The PDK used here is IHP SG13G2 with a modified .lib file: the timing, capacitance and power values were changed, while the .lef, .gds and wire RC files are unchanged. All results below are for the modified .lib, and differ from what the original PDK gives.

[src/rtl/systolic_result_drain_pkg.sv]
// Shared constants and types for the systolic result drain and the array wrapper.
package systolic_result_drain_pkg;

    localparam int unsigned C_DW          = 9;
    localparam int unsigned ELEMS_PER_JOB = 4;

    // Element order on the serial stream.
    localparam logic [1:0] IDX_C11 = 2'd0;
    localparam logic [1:0] IDX_C12 = 2'd1;
    localparam logic [1:0] IDX_C21 = 2'd2;
    localparam logic [1:0] IDX_C22 = 2'd3;

    // One whole 2x2 result; c11 occupies the most significant slice.
    typedef struct packed {
        logic [C_DW-1:0] c11;
        logic [C_DW-1:0] c12;
        logic [C_DW-1:0] c21;
        logic [C_DW-1:0] c22;
    } result_word_t;

endpackage

[src/rtl/result_job_fifo.sv]
// Generic DEPTH-entry FIFO with occupancy level; push and pop may happen on the same edge.
module result_job_fifo #(
    parameter int unsigned WIDTH = 36,
    parameter int unsigned DEPTH = 2
) (
    input  logic                         clk,
    input  logic                         rst_n,
    input  logic                         push,
    input  logic [WIDTH-1:0]             wdata,
    input  logic                         pop,
    output logic [WIDTH-1:0]             rdata,
    output logic [$clog2(DEPTH+1)-1:0]   level,
    output logic                         full,
    output logic                         empty
);

    localparam int unsigned PW = (DEPTH > 1) ? $clog2(DEPTH) : 1;
    localparam int unsigned LW = $clog2(DEPTH + 1);

    logic [WIDTH-1:0] mem_q [DEPTH];
    logic [PW-1:0]    wptr_q, wptr_d;
    logic [PW-1:0]    rptr_q, rptr_d;
    logic [LW-1:0]    level_q, level_d;
    logic             do_push, do_pop;

    // Pointers wrap explicitly so DEPTH need not be a power of two.
    function automatic logic [PW-1:0] next_ptr(input logic [PW-1:0] p);
        return (p == PW'(DEPTH - 1)) ? '0 : p + PW'(1);
    endfunction

    assign empty   = (level_q == '0);
    assign full    = (level_q == LW'(DEPTH));
    assign level   = level_q;
    assign rdata   = mem_q[rptr_q];
    assign do_pop  = pop & ~empty;
    // A full FIFO can still take a push when the head leaves on the same edge.
    assign do_push = push & (~full | do_pop);

    // Next-state for pointers and occupancy.
    always_comb begin
        wptr_d  = wptr_q;
        rptr_d  = rptr_q;
        level_d = level_q;
        if (do_push) wptr_d = next_ptr(wptr_q);
        if (do_pop)  rptr_d = next_ptr(rptr_q);
        case ({do_push, do_pop})
            2'b10:   level_d = level_q + LW'(1);
            2'b01:   level_d = level_q - LW'(1);
            default: level_d = level_q;
        endcase
    end

    // Pointer and level registers.
    always_ff @(posedge clk or negedge rst_n) begin
        if (!rst_n) begin
            wptr_q  <= '0;
            rptr_q  <= '0;
            level_q <= '0;
        end else begin
            wptr_q  <= wptr_d;
            rptr_q  <= rptr_d;
            level_q <= level_d;
        end
    end

    // Entry storage, cleared on reset so the read mux never shows X.
    always_ff @(posedge clk or negedge rst_n) begin
        if (!rst_n) begin
            for (int i = 0; i < int'(DEPTH); i++) mem_q[i] <= '0;
        end else if (do_push) begin
            mem_q[wptr_q] <= wdata;
        end
    end

endmodule

[src/rtl/systolic_result_drain.sv]
// Buffers 2x2 result pulses and replays each as a four-element valid/ready stream.
module systolic_result_drain
    import systolic_result_drain_pkg::*;
#(
    parameter int unsigned DW    = C_DW,
    parameter int unsigned DEPTH = 2
) (
    input  logic                         clk,
    input  logic                         rst_n,
    input  logic                         res_valid,
    input  logic [DW-1:0]                c11,
    input  logic [DW-1:0]                c12,
    input  logic [DW-1:0]                c21,
    input  logic [DW-1:0]                c22,
    output logic                         m_valid,
    input  logic                         m_ready,
    output logic [DW-1:0]                m_data,
    output logic [1:0]                   m_idx,
    output logic                         m_last,
    output logic                         full,
    output logic [$clog2(DEPTH+1)-1:0]   level,
    output logic                         overflow,
    input  logic                         ovf_clr
);

    logic [1:0]      cnt_q, cnt_d;
    logic            ovf_q, ovf_d;
    logic [4*DW-1:0] wr_word, rd_word;
    logic            fifo_empty, fifo_full;
    logic            xfer, final_pop, space, push, drop;

    assign wr_word   = {c11, c12, c21, c22};
    assign m_valid   = ~fifo_empty;
    assign xfer      = m_valid & m_ready;
    assign final_pop = xfer & (cnt_q == IDX_C22);
    assign space     = ~fifo_full | final_pop;
    assign push      = res_valid & space;
    assign drop      = res_valid & ~space;

    assign m_idx    = cnt_q;
    assign m_last   = (cnt_q == IDX_C22);
    assign full     = fifo_full;
    assign overflow = ovf_q;

    result_job_fifo #(
        .WIDTH (4 * DW),
        .DEPTH (DEPTH)
    ) u_job_fifo (
        .clk   (clk),
        .rst_n (rst_n),
        .push  (push),
        .wdata (wr_word),
        .pop   (final_pop),
        .rdata (rd_word),
        .level (level),
        .full  (fifo_full),
        .empty (fifo_empty)
    );

    // Select the current element of the head job.
    always_comb begin
        m_data = rd_word[3*DW +: DW];
        case (cnt_q)
            IDX_C11: m_data = rd_word[3*DW +: DW];
            IDX_C12: m_data = rd_word[2*DW +: DW];
            IDX_C21: m_data = rd_word[1*DW +: DW];
            IDX_C22: m_data = rd_word[0 +: DW];
            default: m_data = rd_word[3*DW +: DW];
        endcase
    end

    // Element counter advances per transfer and wraps with the head pop.
    always_comb begin
        cnt_d = cnt_q;
        if (xfer) cnt_d = final_pop ? IDX_C11 : cnt_q + 2'd1;
    end

    // Sticky overflow; a drop on the clearing edge keeps it set.
    always_comb begin
        ovf_d = ovf_q;
        if (ovf_clr) ovf_d = 1'b0;
        if (drop)    ovf_d = 1'b1;
    end

    // Counter and overflow registers.
    always_ff @(posedge clk or negedge rst_n) begin
        if (!rst_n) begin
            cnt_q <= IDX_C11;
            ovf_q <= 1'b0;
        end else begin
            cnt_q <= cnt_d;
            ovf_q <= ovf_d;
        end
    end

endmodule

[config.mk]
export PLATFORM = ihp-sg13g2
export DESIGN_NAME = systolic_result_drain
export DESIGN_NICKNAME = d
export VERILOG_FILES = /design/src/rtl/systolic_result_drain_pkg.sv /design/src/rtl/result_job_fifo.sv /design/src/rtl/systolic_result_drain.sv
export SDC_FILE = /design/constraint.sdc
export NUM_CORES = 1
export LEC_CHECK = 0
export BUFFER_PORTS_ARGS = -buffer_cell sg13g2_buf_2
export CAP_MARGIN = 10
export CORE_MARGIN = 22
export CORE_UTILIZATION = 40
export CTS_CLUSTER_DIAMETER = 30
export DETAILED_ROUTE_END_ITERATION = 8
export HOLD_SLACK_MARGIN = 0.03
export LIB_FILES = /design/modified/sg13g2_stdcell_typ_1p20V_25C.lib
export SLEW_MARGIN = 10
export SYNTH_ARGS = -nofsm -noshare
export SYNTH_HDL_FRONTEND = slang
export SYNTH_SLANG_ARGS = --single-unit
[constraint.sdc]
create_clock -name clk -period 3.45 [get_ports clk]
set_input_delay 0.5175 -clock clk [delete_from_list [all_inputs] [get_ports clk]]
set_output_delay 0.5175 -clock clk [all_outputs]
set_load 0.02 [all_outputs]
[ihp-sg13g2_excerpts/config.mk]
# From ihp-sg13g2/config.mk (excerpt)
# The design's config.mk overrides what is set with ?=.
export DONT_USE_CELLS += \
sg13g2_lgcp_1 \
sg13g2_sighold \
sg13g2_slgcp_1 \
sg13g2_dfrbp_2
export CORE_MARGIN ?= 17.5
export PLACE_DENSITY ?= 0.65
export MIN_ROUTING_LAYER    ?= Metal2
export MAX_ROUTING_LAYER    ?= Metal5
[ihp-sg13g2_excerpts/tech.lef]
# From ihp-sg13g2/lef/sg13g2_tech.lef (excerpt)
LAYER Metal2
  TYPE ROUTING ;
  DIRECTION VERTICAL ;
  PITCH 0.48 ;
  WIDTH 0.20 ;
END Metal2
LAYER Metal3
  TYPE ROUTING ;
  DIRECTION HORIZONTAL ;
  PITCH 0.42 ;
  WIDTH 0.20 ;
END Metal3
LAYER Metal4
  TYPE ROUTING ;
  DIRECTION VERTICAL ;
  PITCH 0.48 ;
  WIDTH 0.20 ;
END Metal4
LAYER Metal5
  TYPE ROUTING ;
  DIRECTION HORIZONTAL ;
  PITCH 0.42 ;
  WIDTH 0.20 ;
END Metal5
# From ihp-sg13g2/lef/sg13g2_stdcell.lef (excerpt)
SITE CoreSite
  CLASS CORE ;
  SIZE 0.48 BY 3.78 ;
END CoreSite
[ihp-sg13g2_excerpts/setRC.tcl]
# From ihp-sg13g2/setRC.tcl (excerpt)
# Resistance in kohm and capacitance in pF, per um of wire. Final timing uses extracted values instead.
set_layer_rc -layer Metal2 -resistance 2.53519E-03 -capacitance 1.69121E-04
set_layer_rc -layer Metal3 -resistance 1.54329E-03 -capacitance 1.82832E-04
set_layer_rc -layer Metal4 -resistance 6.31424E-04 -capacitance 1.66454E-04
set_layer_rc -layer Metal5 -resistance 6.84051E-04 -capacitance 8.57431E-05
set_wire_rc -signal -resistance 2.07259E-03 -capacitance 1.73072E-04
set_wire_rc -clock -resistance 2.48603E-03 -capacitance 1.44812E-04
[ihp-sg13g2_excerpts/modified/cells.lib]
/* modified .lib: these are not the original PDK's values */
/* An excerpt, not the whole library; the values are the modified ones that the flow read. Cells:
   for some kinds of gate, the type with the most total area after synthesis of the first run. It
   also covers part of the worst setup path after layout of the first run. Delay tables are given
   for some arcs of that path, cut to the rows and columns near its slews and loads. Of an arc's
   conditions, only those that set its delay on the path are kept. Further tables are examples, with
   their first few index points only. Everything else is left out. */
/* /design/modified/sg13g2_stdcell_typ_1p20V_25C.lib (modified) */
library (sg13g2_stdcell_typ_1p20V_25C) {
  delay_model : table_lookup;
  capacitive_load_unit (1,pf);
  leakage_power_unit : "1pW";
  time_unit : "1ns";
  voltage_unit : "1V";
  nom_voltage : 1.2;
  power_lut_template (POWER_7x7ds1) {
    variable_1 : input_transition_time;
    variable_2 : total_output_net_capacitance;
  }
  lu_table_template (TIMING_DELAY_7x7ds1) {
    variable_1 : input_net_transition;
    variable_2 : total_output_net_capacitance;
  }
  power_lut_template (passive_POWER_7x1ds1) {
    variable_1 : input_transition_time;
  }
  cell (sg13g2_a21oi_1) {
    area : 9.072;
    cell_leakage_power : 85.8578;
    pin (Y) {
      direction : "output";
      function : "!((A1*A2)+B1)";
      max_capacitance : 0.3;
      timing () {
        related_pin : "A1";
        timing_sense : negative_unate;
        timing_type : combinational;
        cell_rise (TIMING_DELAY_7x7ds1) {
          index_1 ("0.0186, 0.0966");
          index_2 ("0.001, 0.0234, 0.039");
          values ( \
            "0.0750563, 0.285925, 0.429978", \
            "0.116236, 0.337859, 0.48259" \
          );
        }
      }
    }
    pin (A1) {
      direction : "input";
      capacitance : 0.00277281;
      rise_capacitance : 0.00274705;
      fall_capacitance : 0.00279857;
    }
    pin (A2) {
      direction : "input";
      capacitance : 0.00280553;
      rise_capacitance : 0.00284815;
      fall_capacitance : 0.00276291;
    }
    pin (B1) {
      direction : "input";
      capacitance : 0.00264803;
      rise_capacitance : 0.0027129;
      fall_capacitance : 0.00258317;
    }
  }
  cell (sg13g2_and2_1) {
    area : 9.072;
    cell_leakage_power : 82.566;
    pin (X) {
      direction : "output";
      function : "(A*B)";
      max_capacitance : 0.3;
      timing () {
        related_pin : "A";
        timing_sense : positive_unate;
        timing_type : combinational;
        cell_rise (TIMING_DELAY_7x7ds1) {
          index_1 ("0.0186, 0.0966, 0.174");
          index_2 ("0.001, 0.0234, 0.039");
          values ( \
            "0.0895016, 0.182361, 0.24136", \
            "0.132958, 0.227131, 0.286027", \
            "0.161475, 0.256763, 0.315965" \
          );
        }
      }
    }
    pin (A) {
      direction : "input";
      capacitance : 0.00195777;
      rise_capacitance : 0.00195916;
      fall_capacitance : 0.00195637;
    }
    pin (B) {
      direction : "input";
      capacitance : 0.00195281;
      rise_capacitance : 0.00199391;
      fall_capacitance : 0.00191171;
    }
  }
  cell (sg13g2_buf_1) {
    area : 7.2576;
    cell_leakage_power : 73.9124;
    pin (X) {
      direction : "output";
      function : "A";
      max_capacitance : 0.3;
      timing () {
        related_pin : "A";
        timing_sense : positive_unate;
        timing_type : combinational;
        cell_rise (TIMING_DELAY_7x7ds1) {
          index_1 ("0.174, 0.3294");
          index_2 ("0.0234, 0.039, 0.0648");
          values ( \
            "0.269831, 0.338662, 0.452321", \
            "0.320272, 0.388974, 0.502119" \
          );
        }
      }
    }
    pin (A) {
      direction : "input";
      capacitance : 0.00230866;
      rise_capacitance : 0.00233858;
      fall_capacitance : 0.00227873;
    }
  }
  cell (sg13g2_buf_2) {
    area : 9.072;
    pin (X) {
      direction : "output";
      function : "A";
      max_capacitance : 0.6;
      timing () {
        related_pin : "A";
        timing_sense : positive_unate;
        timing_type : combinational;
        cell_fall (TIMING_DELAY_7x7ds1) {
          index_1 ("0.0186, 0.0966");
          index_2 ("0.001, 0.0468");
          values ( \
            "0.0964554, 0.193657", \
            "0.153779, 0.253035" \
          );
        }
      }
    }
    pin (A) {
      direction : "input";
      capacitance : 0.00267165;
      rise_capacitance : 0.00271626;
      fall_capacitance : 0.00262703;
    }
  }
  cell (sg13g2_dfrbpq_1) {
    area : 48.9888;
    cell_leakage_power : 352.256;
    pin (Q) {
      direction : "output";
      function : "IQ";
      max_capacitance : 0.3;
      timing () {
        related_pin : "CLK";
        timing_sense : non_unate;
        timing_type : rising_edge;
        cell_rise (TIMING_DELAY_7x7ds1) {
          index_1 ("0.0186, 0.0966");
          index_2 ("0.039, 0.0648, 0.108");
          values ( \
            "0.312549, 0.397356, 0.538415", \
            "0.357698, 0.442082, 0.583235" \
          );
        }
      }
    }
    pin (CLK) {
      direction : "input";
      capacitance : 0.00204956;
      rise_capacitance : 0.00219732;
      fall_capacitance : 0.00187718;
      internal_power () {
        rise_power (passive_POWER_7x1ds1) {
          index_1 ("0.0186, 0.0966, 0.174");
          values ( \
            "0.00894791, 0.00863501, 0.00865639" \
          );
        }
      }
    }
    pin (D) {
      direction : "input";
      capacitance : 0.00105052;
      rise_capacitance : 0.00104305;
      fall_capacitance : 0.00105799;
    }
    pin (RESET_B) {
      direction : "input";
      capacitance : 0.00376413;
      rise_capacitance : 0.00377148;
      fall_capacitance : 0.003758;
    }
    ff (IQ,IQN) {
      clear : "RESET_B'";
      clocked_on : "CLK";
      next_state : "D";
    }
  }
  cell (sg13g2_inv_1) {
    area : 5.4432;
    cell_leakage_power : 47.8824;
    pin (Y) {
      direction : "output";
      function : "!(A)";
      max_capacitance : 0.3;
      timing () {
        related_pin : "A";
        timing_sense : negative_unate;
        timing_type : combinational;
        cell_rise (TIMING_DELAY_7x7ds1) {
          index_1 ("0.0186, 0.0966");
          index_2 ("0.001, 0.0234");
          values ( \
            "0.0191252, 0.0789541", \
            "0.0370451, 0.118462" \
          );
        }
      }
    }
    pin (A) {
      direction : "input";
      capacitance : 0.00220794;
      rise_capacitance : 0.00224778;
      fall_capacitance : 0.0021681;
    }
  }
  cell (sg13g2_mux2_1) {
    area : 18.144;
    pin (X) {
      direction : "output";
      function : "(!S*A0)+(S*A1)";
      max_capacitance : 0.3;
      timing () {
        related_pin : "A1";
        timing_sense : positive_unate;
        timing_type : combinational;
        cell_fall (TIMING_DELAY_7x7ds1) {
          index_1 ("0.0186, 0.0966, 0.174");
          index_2 ("0.001, 0.0234, 0.039");
          values ( \
            "0.138701, 0.245628, 0.299278", \
            "0.184005, 0.292345, 0.346273", \
            "0.21836, 0.329738, 0.384059" \
          );
        }
      }
    }
    pin (A0) {
      direction : "input";
      capacitance : 0.00208541;
      rise_capacitance : 0.00211726;
      fall_capacitance : 0.00205356;
    }
    pin (A1) {
      direction : "input";
      capacitance : 0.00216346;
      rise_capacitance : 0.00219518;
      fall_capacitance : 0.00213174;
    }
    pin (S) {
      direction : "input";
      capacitance : 0.00378773;
      rise_capacitance : 0.00382244;
      fall_capacitance : 0.00375302;
    }
  }
  cell (sg13g2_mux4_1) {
    area : 38.1024;
    cell_leakage_power : 218.538;
    pin (X) {
      direction : "output";
      function : "(A0*(!S0*!S1))+(A1*(S0*!S1))+(A2*(!S0*S1))+(A3*(S0*S1))";
      max_capacitance : 0.3;
      timing () {
        related_pin : "S0";
        timing_sense : negative_unate;
        timing_type : combinational;
        when : "(A2 * !A3 * S1)";
        cell_fall (TIMING_DELAY_7x7ds1) {
          index_1 ("0.3294, 0.6408");
          index_2 ("0.001, 0.0234");
          values ( \
            "0.424493, 0.539642", \
            "0.503888, 0.61942" \
          );
        }
      }
      internal_power () {
        related_pin : "S1";
        rise_power (POWER_7x7ds1) {
          index_1 ("0.0186, 0.0966");
          index_2 ("0.001, 0.0234, 0.039");
          values ( \
            "0.00684155, 0.00711682, 0.00715886", \
            "0.00711148, 0.00744489, 0.00746678" \
          );
        }
      }
    }
    pin (A0) {
      direction : "input";
      capacitance : 0.0020868;
      rise_capacitance : 0.00211941;
      fall_capacitance : 0.00205419;
    }
    pin (A1) {
      direction : "input";
      capacitance : 0.00206981;
      rise_capacitance : 0.00210041;
      fall_capacitance : 0.00203921;
    }
    pin (A2) {
      direction : "input";
      capacitance : 0.00208579;
      rise_capacitance : 0.0021171;
      fall_capacitance : 0.00205448;
    }
    pin (A3) {
      direction : "input";
      capacitance : 0.00213211;
      rise_capacitance : 0.00216254;
      fall_capacitance : 0.00210166;
    }
    pin (S0) {
      direction : "input";
      capacitance : 0.00618659;
      rise_capacitance : 0.007373;
      fall_capacitance : 0.00500017;
    }
    pin (S1) {
      direction : "input";
      capacitance : 0.00376354;
      rise_capacitance : 0.00380498;
      fall_capacitance : 0.0037221;
    }
  }
  cell (sg13g2_nand2_1) {
    area : 7.2576;
    cell_leakage_power : 39.8103;
    pin (Y) {
      direction : "output";
      function : "!(A*B)";
      max_capacitance : 0.3;
      timing () {
        related_pin : "A";
        timing_sense : negative_unate;
        timing_type : combinational;
        cell_rise (TIMING_DELAY_7x7ds1) {
          index_1 ("0.0186, 0.0966");
          index_2 ("0.001, 0.0234");
          values ( \
            "0.0377119, 0.144188", \
            "0.0725513, 0.214992" \
          );
        }
      }
    }
    pin (A) {
      direction : "input";
      capacitance : 0.00207787;
      rise_capacitance : 0.0021079;
      fall_capacitance : 0.00204784;
    }
    pin (B) {
      direction : "input";
      capacitance : 0.00214425;
      rise_capacitance : 0.00222914;
      fall_capacitance : 0.00205934;
    }
  }
  cell (sg13g2_nor3_1) {
    area : 9.072;
    cell_leakage_power : 49.4437;
    pin (Y) {
      direction : "output";
      function : "!(A+B+C)";
      max_capacitance : 0.3;
      timing () {
        related_pin : "A";
        timing_sense : negative_unate;
        timing_type : combinational;
        cell_rise (TIMING_DELAY_7x7ds1) {
          index_1 ("0.0186, 0.0966, 0.174");
          index_2 ("0.001, 0.0234, 0.039");
          values ( \
            "0.106706, 0.383087, 0.572877", \
            "0.142253, 0.421148, 0.611533", \
            "0.163841, 0.451309, 0.641992" \
          );
        }
      }
    }
    pin (A) {
      direction : "input";
      capacitance : 0.00222813;
      rise_capacitance : 0.0021979;
      fall_capacitance : 0.00225835;
    }
    pin (B) {
      direction : "input";
      capacitance : 0.00223647;
      rise_capacitance : 0.00222936;
      fall_capacitance : 0.00224359;
    }
    pin (C) {
      direction : "input";
      capacitance : 0.00214508;
      rise_capacitance : 0.00220237;
      fall_capacitance : 0.00208779;
    }
  }
  cell (sg13g2_o21ai_1) {
    area : 9.072;
    cell_leakage_power : 65.8528;
    pin (Y) {
      direction : "output";
      function : "!((A1+A2)*B1)";
      max_capacitance : 0.3;
      timing () {
        related_pin : "A1";
        timing_sense : negative_unate;
        timing_type : combinational;
        cell_rise (TIMING_DELAY_7x7ds1) {
          index_1 ("0.0186, 0.0966");
          index_2 ("0.001, 0.0234");
          values ( \
            "0.113631, 0.380166", \
            "0.162092, 0.435254" \
          );
        }
      }
      internal_power () {
        related_pin : "B1";
        rise_power (POWER_7x7ds1) {
          index_1 ("0.0186, 0.0966, 0.174");
          index_2 ("0.001, 0.0234");
          values ( \
            "0.00198506, 0.00258703", \
            "0.00180529, 0.00231037", \
            "0.00197909, 0.00214082" \
          );
        }
      }
    }
    pin (A1) {
      direction : "input";
      capacitance : 0.00289953;
      rise_capacitance : 0.00297919;
      fall_capacitance : 0.00281987;
    }
    pin (A2) {
      direction : "input";
      capacitance : 0.00287292;
      rise_capacitance : 0.00303368;
      fall_capacitance : 0.00271215;
    }
    pin (B1) {
      direction : "input";
      capacitance : 0.00276028;
      rise_capacitance : 0.00283767;
      fall_capacitance : 0.00268289;
    }
  }
  cell (sg13g2_or2_1) {
    area : 9.072;
    cell_leakage_power : 56.2985;
    pin (X) {
      direction : "output";
      function : "(A+B)";
      max_capacitance : 0.3;
      timing () {
        related_pin : "A";
        timing_sense : positive_unate;
        timing_type : combinational;
        cell_rise (TIMING_DELAY_7x7ds1) {
          index_1 ("0.0186, 0.0966, 0.174");
          index_2 ("0.001, 0.0234");
          values ( \
            "0.0755314, 0.163937", \
            "0.125331, 0.214438", \
            "0.157446, 0.247718" \
          );
        }
      }
    }
    pin (A) {
      direction : "input";
      capacitance : 0.00204906;
      rise_capacitance : 0.00204122;
      fall_capacitance : 0.0020569;
    }
    pin (B) {
      direction : "input";
      capacitance : 0.00190661;
      rise_capacitance : 0.00194964;
      fall_capacitance : 0.00186357;
    }
  }
  cell (sg13g2_xnor2_1) {
    area : 14.5152;
    cell_leakage_power : 132.442;
    pin (Y) {
      direction : "output";
      function : "!(A^B)";
      max_capacitance : 0.3;
      timing () {
        related_pin : "A";
        timing_sense : non_unate;
        timing_type : combinational;
        cell_rise (TIMING_DELAY_7x7ds1) {
          index_1 ("0.0186, 0.0966");
          index_2 ("0.001, 0.0234");
          values ( \
            "0.069627, 0.238611", \
            "0.10488, 0.279786" \
          );
        }
      }
    }
    pin (A) {
      direction : "input";
      capacitance : 0.00579044;
      rise_capacitance : 0.00582463;
      fall_capacitance : 0.00575626;
    }
    pin (B) {
      direction : "input";
      capacitance : 0.00524096;
      rise_capacitance : 0.0052629;
      fall_capacitance : 0.00521902;
    }
  }
}
The following results are with the modified .lib, not the original.
; The excerpt's cells in the synthesized netlist of the first run
[synth_cell_usage]
columns = cell_type, n, area_um2
row1 = dfrbpq_1, 79, 3870.1
row2 = o21ai_1, 76, 689.5
row3 = mux4_1, 18, 685.8
row4 = nand2_1, 81, 587.9
row5 = mux2_1, 9, 163.3
row6 = buf_1, 14, 101.6
row7 = buf_2, 8, 72.6
row8 = xnor2_1, 5, 72.6
row9 = inv_1, 5, 27.2
row10 = a21oi_1, 2, 18.1
row11 = and2_1, 2, 18.1
row12 = nor3_1, 2, 18.1
row13 = or2_1, 1, 9.1
row14 = types not in the excerpt (9), 42, 489.9
row15 = total, 344, 6823.9

; Cell delays on the worst setup path of the routed design of the first run
; With extracted wires. A load is pins plus wire; the timer also models wire resistance, so a delay can differ from the table's value at that load.
[layout_path_start]
kind = register -> output
launch_clock_arrival_ns = 0.5775
[layout_arcs]
columns = cell_type, arc, edges, input_wire_delay_ns, in_slew_ns, load_cap_pF, arc_delay_ns
row1 = dfrbpq_1, CLK->Q, rise->rise, 0.0000, 0.0602, 0.0563, 0.3930
row2 = buf_1, A->X, rise->rise, 0.0007, 0.2740, 0.0524, 0.4293
row3 = mux4_1, S0->X, rise->fall, 0.0008, 0.3450, 0.0137, 0.4935
row4 = mux2_1, A1->X, fall->fall, 0.0003, 0.1089, 0.0060, 0.2137
row5 = buf_2, A->X, fall->fall, 0.0001, 0.0633, 0.0250, 0.1806
[layout_path_end]
arrival_ns = 2.2898
required_time_ns = 2.9325
path_slack_ns = 0.6426

The following results are with the modified .lib, not the original.
==> results.yml, run 1 <==
pwr:
  ir_worst_vdd_mv: 3.772
  power_density_nw_per_um2: 442.7
  p_leak_uw: 0.2678
placement:
  portBuffers: 57
  gp_congestion: 0.5082
  place_hpwl_mm: 10.22
sta:
  rsz0062_at_grt: "false"
  tns_ns: 0
  hold_viol: 0
  period_needed_ns: 2.807
  report.final.slew_viol_count: 0
  relSlewSlack_pct: 84.60
  skew_ns: 0.003995
  setup_violations: 0
  hold_ws_ns: 0.1649
  clock.fmax_mhz: 356.2
  tightest_slew_ns: 0.3863
  drv_fanout: 1
  fin_crit_sh_pct: 81.37
critical_path:
  crit_path_end_kind: "output port"
  slowest_delay_ns: 0.49
  worst-r2r-setup-slack_ns: 0.94
  cp-start-kind: "flip-flop"
  critPathKind: "reg -> out"
  cp.depth: 4
  startpoint: "u_job_fifo.rptr_q"
  cp_max_fo: 7
  path_buf_inv: 2
  crit_family: "multiplexers"
  worst_path_max_delay_cell: "mux4_1"
  cp_cell_sequence: "buf_1 -> mux4_1 -> mux2_1 -> buf_2"
  rr_worst_depth: 6
  r2r-start: "m_idx[0]"
  worst_ep_required_time_ns: 2.93
  arrival_ns: 2.29
layout:
  diodes: 0
  regArea_sq_um: 3870
  multi_input_area_sq_um: 2682
  syn2layout_area_growth_pct: 14.73
  nNetsFinal: 482
  drive_above_1_share_pct: 23.86
  nFillCells: 976
clocking:
  post-cts-setup-buffers: 0
  cts.sink_count: 79
  cts_tree: "built"
  root_buffer: "buf_4"
  hold_buffers: 0
  cts.clk_slew.worst_paths_ns: 0.06
  ctsLongestPathBuffers: 2
  htreeDepth: 4
  cts_resized: 0
  numCtsBuffers: 17
  clk_latency_ns: 0.58
die:
  coreArea_sq_um: 16720
  io_pins: 58
  n_tap_cell: 0
  die_area_sq_um: 30490
  chipWidth_um: 174.6
  fp.dieH_um: 174.6
  rows: 34
  start_util_pct: 40.82
logic_synthesis:
  synthFlopType: "dfrbpq_1"
  synth_area_sq_um: 6824
  ys_top_cells_by_count: "81 x nand2_1, 79 x dfrbpq_1, 76 x o21ai_1"
  synth_top_cell_by_area: "dfrbpq_1"
  synthTopCellsByArea: "dfrbpq_1 57%, o21ai_1 10%, mux4_1 10%, nand2_1 8.6%, nand2_2 4.6%"
  yosysSeqAreaShare_pct: 56.71
  yosys_warnings: 1
  yosysMostFrequentCell: "nand2_1"
  yosys.area.top_type_share_pct: 56.71
  synth_fp_nets: 385
  ys_types: 22
  synth_area_per_cell_sq_um: 19.84
  synth_cells: 344
  synth-seq-cells: 79
status:
  status: "complete, but fails checks"
  violations: "max-fanout violations"
grt:
  overflow: 0
  grt_pass1_wl_mm: 20.53
  antenna_found_initial: 0
  grt_max_degree: 17
  grt_pass1_vias: 3023
  track_usage_pct: 6.070
route:
  drt_first_pass_iters: 4
  wirelength_mm: 13.10
  num_vias: 2737
  vias_per_cell: 6.220
  drc: 0
  drt-wirelength-per-cell_um: 29.78
  drt_iter0_markers: 116
  ant_nets: 0
hold_path:
  holdCritPathClass: "in -> reg"
  hp-start: "ovf_clr"
  min_path_cells: 2
run:
  maxCapViolCount: 0
flip-flops by register name, summed over array words and instances, names as in the netlist:
register,count
u_job_fifo.wptr_q,1
u_job_fifo.mem_q,72
u_job_fifo.rptr_q,1
m_idx,2
overflow,1
u_job_fifo.level,2
final cells by class:
cell class / count / share of cell area (%)
Multi-Input combinational cell: 235 / 34.25
Clock buffer: 17 / 5.006
Clock inverter: 1 / 0.06952
Inverter: 5 / 0.3476
Timing Repair Buffer: 103 / 10.89
Sequential cell: 79 / 49.43
kinds of logic after synthesis:
kind of cell              synth area share, %
and+or+nand+nor                         15.05
AOI/OAI and AO/OA                       10.74
DFF                                     56.71
buffers and inverters                   3.988
muxes                                   12.44
xor gates and xnor gates                1.064
power breakdown:
| part | internal, uW | switching (uW) | total (uW) |
|---|---|---|---|
| Clock | 415 | 210 | 625 |
| Combinational | 598 | 615 | 1210 |
| Sequential | 1480 | 146 | 1630 |
| Total | 2490 | 971 | 3470 |
per-stage QoR:
step	setup WS [ns]	total power (uW)	instances	cell area, sq um	util [%]
floorplan	1.461	2450	344	6824	-
global placement	0.9675	2851	422	7432	44.45
detailed placement	0.8361	2876	422	7432	44.45
CTS	0.6002	3495	440	7829	46.83
global route	0.4741	3672	440	7829	46.83
finish	0.6426	3466	440	7829	46.83
metal layers:
metal | GRT usage, % | up-vias | routed length, um
Metal1 | - | 1456 | -
Metal2 | 15.08 | 1262 | 7164
Metal3 | 9.801 | 19 | 5833
Metal4 | 0 | 0 | 105
Metal5 | 0 | - | 0
worst register-to-register path: stages (launching register included):
cell and delay [ns]:
dfrbpq_1 0.39, nand3_1 0.43, a21oi_2 0.39, buf_1 0.29, buf_1 0.38, nand2_1 0.24
o21ai_1 0.20
layout by cell type (no fill, tap or decap), types with 2 or more instances in the layout:
| cell | synthesis | routed |
|---|---|---|
| a21oi_1 | 2 | 2 |
| o21ai_1 | 76 | 76 |
| nor3_1 | 2 | 2 |
| buf_8 | 3 | 16 |
| buf_1 | 14 | 45 |
| dfrbpq_1 | 79 | 79 |
| buf_2 | 8 | 58 |
| mux4_1 | 18 | 18 |
| inv_1 | 5 | 6 |
| xnor2_1 | 5 | 5 |
| nand2_2 | 29 | 29 |
| nand3_1 | 4 | 4 |
| mux2_1 | 9 | 9 |
| and2_1 | 2 | 2 |
| nand2_1 | 81 | 81 |
worst paths after layout:
kind / end
min in group asynchronous: u_job_fifo.mem_q[66]
max in group asynchronous: u_job_fifo.mem_q[17]
min: overflow
max reg2reg: u_job_fifo.mem_q[15]
max: m_data[2]
min reg2reg: overflow
No activity file was read; power rests on OpenSTA's default activity.
==> inputs of run 2 (changes only) <==
Clock period 3.45 ns to 2.6 ns, I/O delays scaled along.
The following results are with the modified .lib, not the original.
==> run 2 against run 1 <==
The flow still finishes with violations (max-fanout violations). Via count is 2.5% higher. Clock power is 32% higher. Final cell count is 1.6% higher. Combinational power is 40% higher. Core utilization is 0.68 points higher. Power is 35% higher. Global-route usage is 0.20 points higher. Design area is 1.5% higher. Clock skew is 0.00095 ns higher. Die area stayed put. First-iteration DRC count is 27% lower.
==> results.yml, run 2 (synthesis gave the netlist of run 1 again) <==
status:
  status: "complete, but fails checks"
  violations: "max-fanout violations"
route:
  drt_iter0_markers: 85
  wirelength_mm: 13.71
  num_vias: 2806
  ant_nets: 0
  drt_first_pass_iters: 4
  drc: 0
  vias_per_cell: 6.277
  drt-wirelength-per-cell_um: 30.67
sta:
  clock.fmax_mhz: 415.5
  hold_viol: 0
  fin_crit_sh_pct: 92.56
  period_needed_ns: 2.407
  relSlewSlack_pct: 83.86
  tns_ns: 0
  tightest_slew_ns: 0.4047
  setup_violations: 0
  skew_ns: 0.004940
  report.final.slew_viol_count: 0
  fin_ws_ns: 0.1935
  drv_fanout: 1
  hold_ws_ns: 0.09616
  rsz0062_at_grt: "false"
grt:
  grt_pass1_vias: 3155
  overflow: 0
  track_usage_pct: 6.267
  grt_pass1_wl_mm: 21.43
  antenna_found_initial: 0
  grt_max_degree: 17
clocking:
  cts_tree: "built"
  post-cts-setup-buffers: 0
  cts.sink_count: 79
  root_buffer: "buf_4"
  numCtsBuffers: 17
  cts.clk_slew.worst_paths_ns: 0.06
  clk_latency_ns: 0.57
  ctsLongestPathBuffers: 2
  htreeDepth: 4
critical_path:
  arrival_ns: 2.02
  worst-r2r-setup-slack_ns: 0.43
  worst_ep_required_time_ns: 2.21
  cp-start-kind: "flip-flop"
  r2r-start: "m_idx[0]"
  r2r-end: "u_job_fifo.mem_q[24]"
  crit_path_end_kind: "output port"
  rr_worst_depth: 7
  cp_max_fo: 8
  critPathKind: "reg -> out"
pwr:
  ir_worst_vdd_mv: 9.057
  p_leak_uw: 0.2672
  power_density_nw_per_um2: 587.8
  totalPowerFinal_uw: 4669
hold_path:
  min_path_cells: 3
  hp-start: "c22[3]"
  holdCritPathClass: "in -> reg"
  worstHoldEndpoint: "u_job_fifo.mem_q[39]"
layout:
  top_register: "u_job_fifo.mem_q"
  syn2layout_area_growth_pct: 16.41
  nFillCells: 967
  nNetsFinal: 489
  diodes: 0
  drive_above_1_share_pct: 24.83
  final_cell_mix: "81 x nand2_1, 78 x dfrbpq_1, 76 x o21ai_1, 60 x buf_2, 46 x buf_1"
  layout_commonest_cell: "nand2_1"
  largest_reg_flops: 72
run:
  maxCapViolCount: 0
die:
  start_util_pct: 40.82
  fp.dieH_um: 174.6
  coreArea_sq_um: 16720
  die_area_sq_um: 30490
  rows: 34
  chipWidth_um: 174.6
  n_tap_cell: 0
  io_pins: 58
placement:
  portBuffers: 57
  place_ws_ns: 0.3288
  gp_congestion: 0.5057
  place_hpwl_mm: 10.61
## run 2: stage by stage
| stage | util [%] | cell area, sq um | instances |
|---|---|---|---|
| after floorplan | - | 6824 | 344 |
| after global placement | 44.93 | 7512 | 428 |
| after detailed placement | 44.93 | 7512 | 428 |
| after CTS | 47.40 | 7923 | 446 |
| after global routing | 47.51 | 7943 | 447 |
| final | 47.51 | 7943 | 447 |
## run 2: final cells by class
type	instances	area, sq um	area share (%)
Clock buffer	17	391.9	4.934
Clock inverter	1	5.443	0.06852
Inverter	5	27.22	0.3426
Multi-Input combinational cell	235	2682	33.76
Sequential cell	79	3872	48.74
Timing Repair Buffer	110	965.3	12.15
## run 2: how the worst max path moves through the flow
stage / from / endpoint / slack, ns / depth (start not counted)
floorplan: u_job_fifo.rptr_q / m_data[0] / 0.74 / 4
global placement: m_idx[0] / u_job_fifo.mem_q[48] / 0.42 / 7
detailed placement: m_ready / u_job_fifo.mem_q[51] / 0.33 / 6
CTS: u_job_fifo.rptr_q / m_data[5] / 0.03 / 4
global route: m_idx[1] / m_data[5] / 0.04 / 4
finish: m_idx[1] / m_data[1] / 0.19 / 4
## run 2: metal layers
| metal | GRT usage (%) | vias to the layer above | wire length (um) |
|---|---|---|---|
| Metal5 | 0 | - | 0 |
| Metal4 | 0 | 0 | 36 |
| Metal3 | 10.24 | 11 | 6240 |
| Metal2 | 15.41 | 1324 | 7433 |
| Metal1 | - | 1471 | - |
## run 2: critical path, stage by stage (launching register included)
cell and delay, ns:
dfrbpq_1 0.29, buf_1 0.42, mux4_1 0.34, mux2_1 0.22
buf_2 0.19
## run 2: timing repair
action,4_1_cts,5_1_grt
setup endpoints to repair,5,5
hold buffers,0,1
gates resized for setup,2,2
endpoints found under the hold margin,0,1
## run 2: power breakdown
part,internal [uW],switching [uW]
sequential,1970,186
clock,548,275
combinational,837,854
==> inputs of run 3 (changes only) <==
Settings changed: CORE_ASPECT_RATIO set to 0.7.
The following results are with the modified .lib, not the original.
==> run 3 against run 2 <==
The run still ends with max-fanout violations unresolved. Maximum frequency down 4.5%. Sequential share of layout area decreased by 1.9 points. Clock-buffer cell count stayed put. Highest routed layer unchanged. Clock power up 74%. Die area rose by 0.60%. Register-to-register slack improved by 0.07 ns. Global-route usage decreased by 0.19 points. Clock skew rose by 0.0032 ns. Setup slack got worse by 0.11 ns. Design area rose by 4.0%. Non-clock buffer count down 1.
==> results.yml, run 3 (synthesis gave the netlist of run 1 again) <==
critical_path:
  r2r-start: "u_job_fifo.level[0]"
  rr_worst_depth: 5
  worst_ep_required_time_ns: 2.21
  worst_path_max_delay_cell: "dfrbpq_1"
  cp_max_fo: 8
  startpoint: "u_job_fifo.rptr_q"
  cp-start-kind: "flip-flop"
  crit_path_end_kind: "output port"
  r2r-end: "u_job_fifo.mem_q[11]"
  worst-r2r-setup-slack_ns: 0.50
  crit_end: "m_data[2]"
  critPathKind: "reg -> out"
  slowest_delay_ns: 0.46
  arrival_ns: 2.13
  cp_cell_sequence: "buf_4 -> mux4_1 -> mux2_1 -> buf_2"
sta:
  hold_viol: 0
  skew_ns: 0.008142
  report.final.slew_viol_count: 0
  tns_ns: 0
  hold_ws_ns: 0.1189
  rsz0062_at_grt: "false"
  fin_crit_sh_pct: 96.89
  setup_violations: 0
  tightest_slew_ns: 0.6563
  clock.fmax_mhz: 397.0
  relSlewSlack_pct: 73.83
  drv_fanout: 1
  period_needed_ns: 2.519
route:
  drt_iter0_markers: 102
  drt-wirelength-per-cell_um: 30.21
  metal3WireLength_mm: 6.921
  drt_first_pass_iters: 4
  vias_per_cell: 6.325
  routed-wl-metal4_um: 51
  wl_metal2_mm: 6.501
  drc: 0
  ant_nets: 0
  wirelength_mm: 13.47
  num_vias: 2821
status:
  status: "complete, but fails checks"
  violations: "max-fanout violations"
die:
  rows: 28
  die_area_sq_um: 30670
  chipWidth_um: 200.1
  io_pins: 58
  fp.dieH_um: 153.3
  coreArea_sq_um: 16510
  start_util_pct: 41.33
  n_tap_cell: 0
pwr:
  ir_worst_vdd_mv: 8.922
  p_leak_uw: 0.2622
  power_density_nw_per_um2: 637.2
placement:
  place_hpwl_mm: 10.61
  portBuffers: 57
  placed_area_sq_um: 7490
  gp_congestion: 0.5075
grt:
  track_usage_pct: 6.080
  grt_pass1_vias: 3132
  antenna_found_initial: 0
  grt_pass1_wl_mm: 21.04
  grt_max_degree: 17
  overflow: 0
clocking:
  cts.sink_count: 79
  clk_latency_ns: 0.51
  cts_tree: "built"
  root_buffer: "buf_8"
  htreeDepth: 4
  numCtsBuffers: 17
  cts.clk_slew.worst_paths_ns: 0.05
  hold_buffers: 0
  ctsLongestPathBuffers: 2
layout:
  postLayoutCellArea_sq_um: 8261
  final_cell_mix: "81 x nand2_1, 79 x dfrbpq_1, 76 x o21ai_1, 62 x buf_2, 45 x buf_1"
  layout_commonest_cell: "nand2_1"
  syn2layout_area_growth_pct: 21.06
  largest_reg_flops: 72
  top_register: "u_job_fifo.mem_q"
  nNetsFinal: 488
  diodes: 0
  nFillCells: 910
  drive_above_1_share_pct: 24.89
run:
  maxCapViolCount: 0
hold_path:
  holdCritPathClass: "in -> reg"
==> run 3: cell count changes in the layout (fill, tap and decap cells not counted), sizes merged <==
cell / change
dlygate4sd3: -1
==> run 3: what timing repair did <==
action	CTS	global route
endpoints found under the setup margin	1	2
resized for setup	2	1
setup buffers	0	0
==> run 3: per-stage QoR <==
step                      cells  util, %  total power (uW)  setup WS [ns]
after floorplan             344        -              3251         0.7383
after global placement      428    45.36              3805         0.3278
after detailed placement    428    45.36              3843         0.3130
after CTS                   446    50.00              5300        0.02624
after global routing        446    50.03              5538       0.003129
final                       446    50.03              5264        0.08090
==> run 3: metal layers <==
| layer | GRT usage (%) | vias up | share of wire (%) |
|---|---|---|---|
| Metal5 | 0 | - | 0 |
| Metal4 | 0 | 0 | 0.38 |
| Metal3 | 11.19 | 16 | 51 |
| Metal2 | 13.30 | 1332 | 48 |
| Metal1 | - | 1473 | - |
==> run 3: how the worst min path moves through the flow <==
stage                               startpoint                   end  slack [ns]  cells past startpoint
after global placement                overflow              overflow        0.35                      2
after global routing                    c11[5]  u_job_fifo.mem_q[32]        0.13                      3
final                                  ovf_clr              overflow        0.12                      2
after detailed placement              overflow              overflow        0.36                      2
after CTS                              ovf_clr              overflow        0.11                      2
after floorplan           u_job_fifo.mem_q[21]  u_job_fifo.mem_q[21]        0.34                      2
==> run 3: critical path: cells and delay by family, from the launching register on <==
family / cells / cell delay [ns]
flip-flops: 1 / 0.46
buffers and inverters: 2 / 0.56
multiplexers: 2 / 0.60
==> run 3: power by group <==
group | internal [uW] | total, uW | switching (uW)
Sequential | 1970 | 2160 | 194
Clock | 1080 | 1430 | 349
Combinational | 818 | 1670 | 848
Total | 3870 | 5260 | 1390
==> run 3: cell type report <==
| class | instances | area (sq um) | area share (%) |
|---|---|---|---|
| Sequential cell | 79 | 3870 | 46.85 |
| Inverter | 5 | 27.22 | 0.3295 |
| Multi-Input combinational cell | 235 | 2682 | 32.46 |
| Clock inverter | 1 | 5.443 | 0.06589 |
| Timing Repair Buffer | 109 | 927.2 | 11.22 |
| Clock buffer | 17 | 749.3 | 9.071 |
